[src/rtl/caravel_mem_selftest.sv]
// caravel_mem_selftest: RAM self-test engine using word, halfword and byte access phases.
// Progress and result codes are published on checkbits, which the external monitor sees.
//
//   state    | meaning
//   ---------+------------------------------------------------------
//   IDLE     | waiting for start, checkbits 0000
//   W_WR     | write word patterns to all N words
//   W_RD     | read back and compare word patterns (N+1 cycles)
//   W_OK     | word phase passed, hold AB41 for HOLD cycles
//   H_WR     | write halfword patterns to all 2N lanes
//   H_RD     | read back and compare halfword lanes (2N+1 cycles)
//   H_OK     | halfword phase passed, hold AB21 for HOLD cycles
//   B_WR     | write byte patterns to all 4N lanes
//   B_RD     | read back and compare byte lanes (4N+1 cycles)
//   PASS_ALL | every phase passed, sticky AB11
//   FAIL     | compare mismatch, sticky phase fail code
module caravel_mem_selftest #(
   parameter int ADDR_W = 6,
   parameter int HOLD   = 4
) (
   input  logic        clock,
   input  logic        reset,
   input  logic        start,
   input  logic        inject_fault,
   output logic [15:0] checkbits,
   output logic        done,
   output logic        pass
);

   localparam int N      = 2 ** ADDR_W;
   localparam int CNT_W  = ADDR_W + 3;
   localparam int HOLD_W = (HOLD > 1) ? $clog2(HOLD) : 1;

   localparam logic [1:0] SEL_WORD = 2'd0;
   localparam logic [1:0] SEL_HALF = 2'd1;
   localparam logic [1:0] SEL_BYTE = 2'd2;

   typedef enum logic [3:0] {
      S_IDLE, S_W_WR, S_W_RD, S_W_OK, S_H_WR, S_H_RD, S_H_OK,
      S_B_WR, S_B_RD, S_PASS_ALL, S_FAIL
   } state_t;

   state_t              state_q, state_d;
   logic [CNT_W-1:0]    cnt_q, cnt_d;
   logic [HOLD_W-1:0]   hold_q, hold_d;
   logic [15:0]         checkbits_q, checkbits_d;
   logic                done_q, done_d;
   logic                pass_q, pass_d;

   logic [31:0]         mem_q [N];
   logic [31:0]         rdata_q;
   logic                ram_we;
   logic                ram_re;
   logic [3:0]          ram_be;
   logic [ADDR_W-1:0]   ram_addr;
   logic [31:0]         ram_wdata;

   logic [1:0]          sel;
   logic [CNT_W-1:0]    m_cnt;
   logic [CNT_W-1:0]    cmp_elem;
   logic [31:0]         exp_val;
   logic [31:0]         got_val;
   logic                mismatch;

   // Expected value of element e, right-aligned to its lane width.
   function automatic logic [31:0] lane_val(input logic [1:0] s, input logic [CNT_W-1:0] e);
      logic [15:0] e16;
      e16 = 16'(e);
      case (s)
         SEL_WORD: lane_val = {~e16, e16};
         SEL_HALF: lane_val = {16'h0000, 16'hC000 | {2'b00, e16[13:0]}};
         default:  lane_val = {24'h000000, e16[7:0] ^ 8'h5A};
      endcase
   endfunction

   // Lane value replicated across the word so the byte enables pick the right copy.
   function automatic logic [31:0] wdata_of(input logic [1:0] s, input logic [31:0] v);
      case (s)
         SEL_WORD: wdata_of = v;
         SEL_HALF: wdata_of = {2{v[15:0]}};
         default:  wdata_of = {4{v[7:0]}};
      endcase
   endfunction

   function automatic logic [3:0] be_of(input logic [1:0] s, input logic [1:0] lane);
      case (s)
         SEL_WORD: be_of = 4'hF;
         SEL_HALF: be_of = lane[0] ? 4'hC : 4'h3;
         default:  be_of = 4'b0001 << lane;
      endcase
   endfunction

   function automatic logic [ADDR_W-1:0] addr_of(input logic [1:0] s, input logic [CNT_W-1:0] e);
      case (s)
         SEL_WORD: addr_of = e[ADDR_W-1:0];
         SEL_HALF: addr_of = e[ADDR_W:1];
         default:  addr_of = e[ADDR_W+1:2];
      endcase
   endfunction

   function automatic logic [31:0] extract(input logic [1:0] s, input logic [1:0] lane,
                                           input logic [31:0] d);
      case (s)
         SEL_WORD: extract = d;
         SEL_HALF: extract = {16'h0000, lane[0] ? d[31:16] : d[15:0]};
         default:  extract = {24'h000000, d[{lane, 3'b000} +: 8]};
      endcase
   endfunction

   // Phase selection and the read-back compare; the fault flips bit 0 of the compared lane.
   always_comb begin
      sel = SEL_WORD;
      case (state_q)
         S_H_WR, S_H_RD: sel = SEL_HALF;
         S_B_WR, S_B_RD: sel = SEL_BYTE;
         default:        sel = SEL_WORD;
      endcase
      m_cnt    = CNT_W'(N) << sel;
      cmp_elem = cnt_q - CNT_W'(1);
      exp_val  = lane_val(sel, cmp_elem);
      got_val  = extract(sel, cmp_elem[1:0], rdata_q) ^ {31'b0, inject_fault};
      mismatch = (got_val != exp_val);
   end

   // Next-state, counters and RAM access control.
   always_comb begin
      state_d   = state_q;
      cnt_d     = cnt_q;
      hold_d    = hold_q;
      ram_we    = 1'b0;
      ram_re    = 1'b0;
      ram_be    = be_of(sel, cnt_q[1:0]);
      ram_addr  = addr_of(sel, cnt_q);
      ram_wdata = wdata_of(sel, lane_val(sel, cnt_q));
      case (state_q)
         S_IDLE: begin
            cnt_d = '0;
            if (start) state_d = S_W_WR;
         end
         S_W_WR, S_H_WR, S_B_WR: begin
            ram_we = 1'b1;
            if (cnt_q == m_cnt - CNT_W'(1)) begin
               cnt_d = '0;
               case (state_q)
                  S_W_WR:  state_d = S_W_RD;
                  S_H_WR:  state_d = S_H_RD;
                  default: state_d = S_B_RD;
               endcase
            end else begin
               cnt_d = cnt_q + CNT_W'(1);
            end
         end
         S_W_RD, S_H_RD, S_B_RD: begin
            ram_re = (cnt_q != m_cnt);
            cnt_d  = cnt_q + CNT_W'(1);
            if (cnt_q != '0 && mismatch) begin
               state_d = S_FAIL;
               cnt_d   = '0;
            end else if (cnt_q == m_cnt) begin
               cnt_d  = '0;
               hold_d = HOLD_W'(HOLD - 1);
               case (state_q)
                  S_W_RD:  state_d = S_W_OK;
                  S_H_RD:  state_d = S_H_OK;
                  default: state_d = S_PASS_ALL;
               endcase
            end
         end
         S_W_OK, S_H_OK: begin
            if (hold_q == '0) begin
               state_d = (state_q == S_W_OK) ? S_H_WR : S_B_WR;
            end else begin
               hold_d = hold_q - HOLD_W'(1);
            end
         end
         default: begin
            state_d = state_q;
         end
      endcase
   end

   // Status code for the upcoming state; the fail code depends on the phase being left.
   always_comb begin
      checkbits_d = 16'h0000;
      case (state_d)
         S_W_WR, S_W_RD: checkbits_d = 16'hA040;
         S_W_OK:         checkbits_d = 16'hAB41;
         S_H_WR, S_H_RD: checkbits_d = 16'hA020;
         S_H_OK:         checkbits_d = 16'hAB21;
         S_B_WR, S_B_RD: checkbits_d = 16'hA010;
         S_PASS_ALL:     checkbits_d = 16'hAB11;
         S_FAIL: begin
            if (state_q == S_FAIL)      checkbits_d = checkbits_q;
            else if (sel == SEL_WORD)   checkbits_d = 16'hAB40;
            else if (sel == SEL_HALF)   checkbits_d = 16'hAB20;
            else                        checkbits_d = 16'hAB10;
         end
         default:        checkbits_d = 16'h0000;
      endcase
      done_d = (state_d == S_PASS_ALL) || (state_d == S_FAIL);
      pass_d = (state_d == S_PASS_ALL);
   end

   // State, counters and registered status outputs.
   always_ff @(posedge clock) begin
      if (reset) begin
         state_q     <= S_IDLE;
         cnt_q       <= '0;
         hold_q      <= '0;
         checkbits_q <= 16'h0000;
         done_q      <= 1'b0;
         pass_q      <= 1'b0;
      end else begin
         state_q     <= state_d;
         cnt_q       <= cnt_d;
         hold_q      <= hold_d;
         checkbits_q <= checkbits_d;
         done_q      <= done_d;
         pass_q      <= pass_d;
      end
   end

   // Byte-enabled RAM with one-cycle read latency; contents survive reset.
   always_ff @(posedge clock) begin
      if (ram_we) begin
         for (int k = 0; k < 4; k++) begin
            if (ram_be[k]) mem_q[ram_addr][8*k +: 8] <= ram_wdata[8*k +: 8];
         end
      end
      if (ram_re) rdata_q <= mem_q[ram_addr];
   end

   assign checkbits = checkbits_q;
   assign done      = done_q;
   assign pass      = pass_q;

endmodule

[config.mk]
export PLATFORM = ihp-sg13g2
export DESIGN_NAME = caravel_mem_selftest
export DESIGN_NICKNAME = d
export VERILOG_FILES = /design/src/rtl/caravel_mem_selftest.sv
export SDC_FILE = /design/constraint.sdc
export NUM_CORES = 2
export LEC_CHECK = 0
export BUFFER_PORTS_ARGS = -buffer_cell sg13g2_buf_2
export CAP_MARGIN = 20
export CORE_UTILIZATION = 50
export DETAILED_ROUTE_END_ITERATION = 10
export PLACE_DENSITY = 0.69
export SLEW_MARGIN = 25
export SYNTH_ARGS = -nofsm -noshare
export SYNTH_HDL_FRONTEND = slang
export SYNTH_SLANG_ARGS = --single-unit
[constraint.sdc]
create_clock -name clock -period 4.35 [get_ports clock]
set_input_delay 0.2175 -clock clock [delete_from_list [all_inputs] [get_ports clock]]
set_output_delay 0.2175 -clock clock [all_outputs]
set_load 0.02 [all_outputs]
# After elaboration in Yosys (flattened, before gate mapping)
# Memory sizes are Yosys's and may differ from the RTL's. A register that Yosys moved wholly into a read port is not among the register bits.
# Cells that the tools add are included.
[classes]
n_addsub = 4
n_eq_ne = 28
shift = 3
muxes = 44
bitwise_logic = 5
n_reduce_logical = 17
[op_table]
columns = ["op", "n"]
rows = [
  ["$pmux W32 S2", 4],
  ["$pmux W16 S7", 1],
  ["$eq A4 B3 Y1 const B", 8],
  ["$mux W16", 2],
  ["$ne A32 B32 Y1", 1],
  ["$not A9 Y16", 2],
  ["$shiftx A32 B6 Y8", 1],
  ["$xor A32 B1 Y32", 1],
  ["$mux W9", 3],
  ["$pmux W9 S3", 1],
  ["$mux W4", 6],
  ["$pmux W4 S2", 3],
  ["$eq A4 B4 Y1 const B", 5],
  ["$eq A9 B9 Y1", 2],
  ["$sub A9 B1 Y9 const B", 2],
  ["$eq A4 B2 Y1 const B", 4],
  ["$pmux W4 S4", 1],
  ["$mux W1", 14],
  ["$pmux W6 S2", 1],
  ["$reduce_or A2 Y1", 6],
  ["$add A9 B1 Y9 const B", 1],
  ["$ne A9 B9 Y1", 1],
  ["$reduce_bool A9 Y1", 1],
  ["$shl A7 B2 Y9 const A", 1],
  ["18 further kinds", 29],
]
[word_totals]
ff_bits = 33
mem_bits_rw = 2048
inputBits = 4
out_inout_bits = 18
word_cells = 108
n_memories = 1
[memory_table]
columns = ["memory", "depth", "word_bits", "rd", "rd_clocked_by_memory_dff", "wr", "line", "rtl"]
rows = [
  ["mem_q", 64, 32, 1, 1, 1, "50", "logic [31:0] mem_q [N];"],
]

# Longest topological paths before layout
[depth]
ltp_word = 13
ltp_mapped = 21
mapped_depth_nobuf = 11

# Worst setup path before layout
# Ideal clock, no wire load.
[synth_path]
path_kind = "register to register"
start = "reg state_q[2]"
end = "reg checkbits_q[11] (netlist: checkbits[11])"
setup_time_ns = 0.138
arrival_ns = 2.069
required_ns = 4.212
setup_slack_ns = 2.142
stages_incl_launch_ff = 19
path_buffers = 7
synth_period_minus_slack_ns = 2.208
path_cell_list = "dfrbpq_1 buf_8 and2_2 buf_8 a22oi_1 buf_8 buf_16 buf_8 nand2b_1 a221oi_1 buf_4 mux2_1 a221oi_1 nand3_1 o21ai_1 buf_8 and2_2 a221oi_1 a221oi_1"
[synth_via]
elab_chain_cells = 13
elab_cells_between_ends = 51
cone_classes = "add/sub: 1; eq/ne: 24; shift: 1; mux: 13; bitwise: 1; reduce/logical: 11"
[synth_lines]
columns = ["element", "line", "rtl"]
rows = [
  ["start, declared", "43", "state_t state_q, state_d;"],
  ["start signal, assigned", "214", "state_q <= state_d;"],
  ["parallel branches: the longest is 13 deep, another holds $sub A9 B1 Y9", "--", ""],
  ["end signal, assigned", "217", "checkbits_q <= checkbits_d;"],
  ["end, declared", "46", "logic [15:0] checkbits_q, checkbits_d;"],
]
# Several ways; the timed one is not identified.
# A chain may end at the register's enable or synchronous reset.

# Worst setup path in the final report
[layout_path]
start = "reg state_q[1]"
end = "mem mem_q[13][20]"
[layout_via]
elab_chain_cells = 8
elab_cells_between_ends = 19
cone_classes = "eq/ne: 6; mux: 9; reduce/logical: 4"
[layout_lines]
columns = ["element", "line", "rtl"]
rows = [
  ["$eq A4 B4 Y1 (tied with other cells)", "113", "case (state_q)"],
  ["$reduce_or A2 Y1", "113", ""],
  ["$pmux W2 S2", "113", ""],
  ["$eq A2 B1 Y1 / $logic_not A2 Y1 (equally long branches)", "--", ""],
  ["$pmux W4 S2", "86", "case (s)"],
  ["$mux W1", "227", "if (ram_be[k]) mem_q[ram_addr][8*k +: 8] <= ram_wdata[8*k +: 8];"],
  ["$mux W1", "225", "if (ram_we) begin"],
  ["$mux W1 (implied by the code)", "227", ""],
  ["end, declared", "50", ""],
]
# Parallel ways exist; a longest one is shown, timed or not.

==> metrics.md <==
| Metric | Value |
|---|---|
| Routability cong. | `0.507` |
| Netlist Area Pre-Place | `about 170000 µm²` |
| H-Tree Level Count | `6` |
| Pin count of the biggest net entering global routing | `17` |
| Num tapcells | `0` |
| Cell variety after synth | `39` |
| DRT iter0 DRCs | `5010` |
| Internal power | `38.9 mW` |
| CP Buf/Inv Count | `8` |
| CP Max Fanout | `8` |
| Slowest CP cell | `buf_1` |
| WL/cell | `36.8 µm` |
| Combinational share of power | `about 1.9%` |
| Max-fanout violation count | `1` |
| Share of cells above drive strength 1 | `between 4 and 5%` |
| Sw Ratio | `15.1%` |
| Detail Placement HPWL | `301 mm` |
| Largest cells by area after synthesis | `dfrbpq_1 (62%), a22oi_1 (7.7%), mux2_1 (6.8%)` |
| Core Util, Final | `59.5%` |
| CP Capture Type | `register` |
| VDD IR max | `0.00884 V` |
| Tightest Pin Transition | `902 ps` |
| Initial DRT Pass Iterations | `5` |
| CP top delay family | `buffers and inverters` |
| Max Clock Freq | `around 260 MHz` |
| Hold_ws | `269 ps` |
| Crit path required time | `4670 ps` |
| HP Class | `reg -> reg` |
| Setup_tns | `0 ps` |
| Chip width | `612 µm` |
| Final period util | `87.7%` |
| # diodes | `0` |
| Hold buffer count at CTS | `1` |
| Die area | `around 370000 µm²` |
| Routed via count | `70400` |
| Area growth syn-to-layout | `18.4%` |
| Remaining antenna violation count | `0` |
| Clock Tree Root | `buf_16` |
| Status | `finished, violations left` |
| First-pass GRT wire length | `573 mm` |
| Post-synthesis sequential area ratio | `62.0%` |
| I/O Buffers | `14` |
| Drt via density | `roughly 6.6` |
| Final net count | `between 10000 and 15000` |
| Slew Viols, Final | `0` |
| Slowest stage delay, CP | `about 430 ps` |
| Compound-gate portion of the synthesized area | `14.6%` |
| CP most frequent cell | `buf_1` |
| Max Cap Viol | `0` |
| Die height | `about 600 µm` |
| Worst Clk Skew | `27.1 ps` |
| P per Cell Area | `233 nW/µm²` |
| # Post-CTS Setup Buffers | `0` |
| Floorplan Core Area | `331000 µm²` |
| Fill cell count | `16300` |
| XOR/XNOR Fraction of Synth Area | `0.463%` |
| Total leakage power | `9640 nW` |
| Num CTS Buffers | `344` |
| Post-CTS sizing | `0` |
| Synth top area share | `roughly three fifths` |
| DRC violations left | `0` |
| YS warnings | `1` |
| Clock latency on the worst-skew pair | `~470 ps` |
| Post-synthesis mux area share | `between 6 and 7%` |
| Final hold viol count | `0` |
| Startpoint Class | `register` |
| Post-synthesis simple-gate area fraction | `10.4%` |
| Violated checks | `max-fanout violations` |
| Crit-path cells | `buf_1, and2_2, a22oi_1, buf_1, buf_1, nor2_1, a221oi_1, buf_1, nor2_1, buf_1, buf_1, buf_1, and2_1, buf_1, mux2_1` |
| Final wirelength | `396 mm` |
| Sw Pwr | `about 7 mW` |
| Final setup viols | `0` |
| Synthesis-stage register bit count | `2103` |
| Largest family of logic cells by synthesized area | `compound AO/OA/AOI/OAI gates` |
| Largest area contributor in the netlist | `dfrbpq_1` |
| CTS Buffer Depth | `4` |
| TritonCTS clock tree | `done` |
| Setup CP Type | `reg -> reg` |
| IO Count | `22` |
| Site Rows | `152` |
| Syn Inst Count | `8215` |
| Clk pwr share | `39.9%` |
| Initial antenna violation count | `1` |
| Grt ovf | `0` |
| Clock Sinks | `2103` |
| Initial Utilization | `50.2%` |
| Unrepaired setup endpoints after global routing | `false` |
| Min Clock Period, post-route | `3820 ps` |
| Mean post-synth cell area | `between 20 and 25 µm²` |
| Primary FF master, synth | `dfrbpq_1` |
| Clk slew on worst S/H paths | `20 ps` |
| Worst relative slew slack | `64.0%` |
| CP arrival | `4140 ps` |
| Global-route usage over all layers | `13.2%` |
| Vias in the first global route | `70900` |
| Sequential group share of total power | `about three fifths` |
[registers in the layout, indices dropped and copies added, names as in the netlist]
register,count
cnt_q,9
checkbits,6
done,1
rdata_q,32
hold_q,2
state_q,4
pass,1
mem_q,2048
[final cells by class]
type                            count  area (µm²)  share of cell area (%)
Sequential cell                  2103      103000                    52.3
Timing Repair Buffer              964        7400                    3.76
Clock inverter                      1        5.44                 0.00276
Inverter                          138         757                   0.384
Multi-Input combinational cell   5071       53900                    27.4
Clock buffer                      365       16600                    8.41
Tie cell                         2110       15300                    7.78
[cell usage in the layout (no fill, tap or decap), types with 5 or more instances in the layout]
master	netlist	layout
nor3_2	5	5
a21o_1	268	268
dfrbpq_1	2103	2103
buf_8	25	7
a221oi_1	19	19
buf_1	291	848
tielo	1	7
nor3_1	44	44
nand2_1	511	511
buf_16	1	365
nand2_2	10	10
o21ai_1	374	374
and3_1	5	5
mux2_1	625	625
nor4_1	6	6
nor2b_1	141	141
a22oi_1	1175	1175
buf_4	107	15
tiehi	1	2103
a21oi_1	491	491
nand2b_1	93	93
nand3_1	40	40
nor2_1	645	645
nor2_2	16	16
xor2_1	5	5
and2_1	149	149
xnor2_1	48	48
inv_1	135	136
or2_1	89	89
nand4_1	295	295
buf_2	477	93
[cell usage after synthesis, types with 149 or more instances]
library cell / instances
nor2_1: 645
mux2_1: 625
nand4_1: 295
buf_1: 291
o21ai_1: 374
dfrbpq_1: 2103
a21o_1: 268
a22oi_1: 1175
a21oi_1: 491
nand2_1: 511
buf_2: 477
and2_1: 149
[power groups by stage]
stage / Combinational, mW / Sequential [mW] / Clock, mW
2_1_floorplan: 0.621 / 26.7 / 0
3_3_place_gp: 0.806 / 26.8 / 0
3_5_place_dp: 0.814 / 26.8 / 0
4_1_cts: 0.821 / 26.6 / 18.3
5_1_grt: 0.965 / 26.6 / 19.0
6_report: 0.876 / 26.6 / 18.3
[per-stage QoR]
stage	setup WS [ps]	total power [mW]	instances	instance area (µm²)
after floorplan	2140	27.4	10300	182000
after global routing	364	46.6	10800	197000
final	534	45.8	10800	197000
after global placement	751	27.7	10400	180000
after CTS	664	45.7	10800	197000
after detailed placement	702	27.7	10400	180000
[per-layer routing]
metal | wire length [µm] | GRT usage (%) | up-vias
Metal1 | - | - | 33900
Metal2 | 190000 | 30.6 | 33800
Metal3 | 182000 | 22.2 | 2710
Metal4 | 23600 | 0.873 | 84
Metal5 | 743 | 0.0163 | -
[worst register-to-register path: cells and delay by family, from the launching register on]
kind	cells	stage delay [ps]
DFF	1	200
AOI/OAI and AO/OA	2	430
and+or+nand+nor	4	910
muxes	1	220
buffers and inverters	8	1920
[final timing paths]
check | endpoint | cells after the start | startpoint | slack (ps)
worst min register to register | mem_q[27][11] | 1 | mem_q[27][11] | 270
worst max register to register | mem_q[13][20] | 15 | state_q[1] | 530
worst min-delay path | mem_q[27][11] | 1 | mem_q[27][11] | 270
worst max-delay path | mem_q[13][20] | 15 | state_q[1] | 530
[cell families after synthesis]
logic type             after synthesis
AO/OA/AOI/OAI                     2330
flip-flops                        2103
AND/OR/NAND/NOR                   2061
buffers and inverters             1039
multiplexers                       627
XOR/XNOR                            53
other                                2
Note: power is estimated with default switching activity, not from simulation.
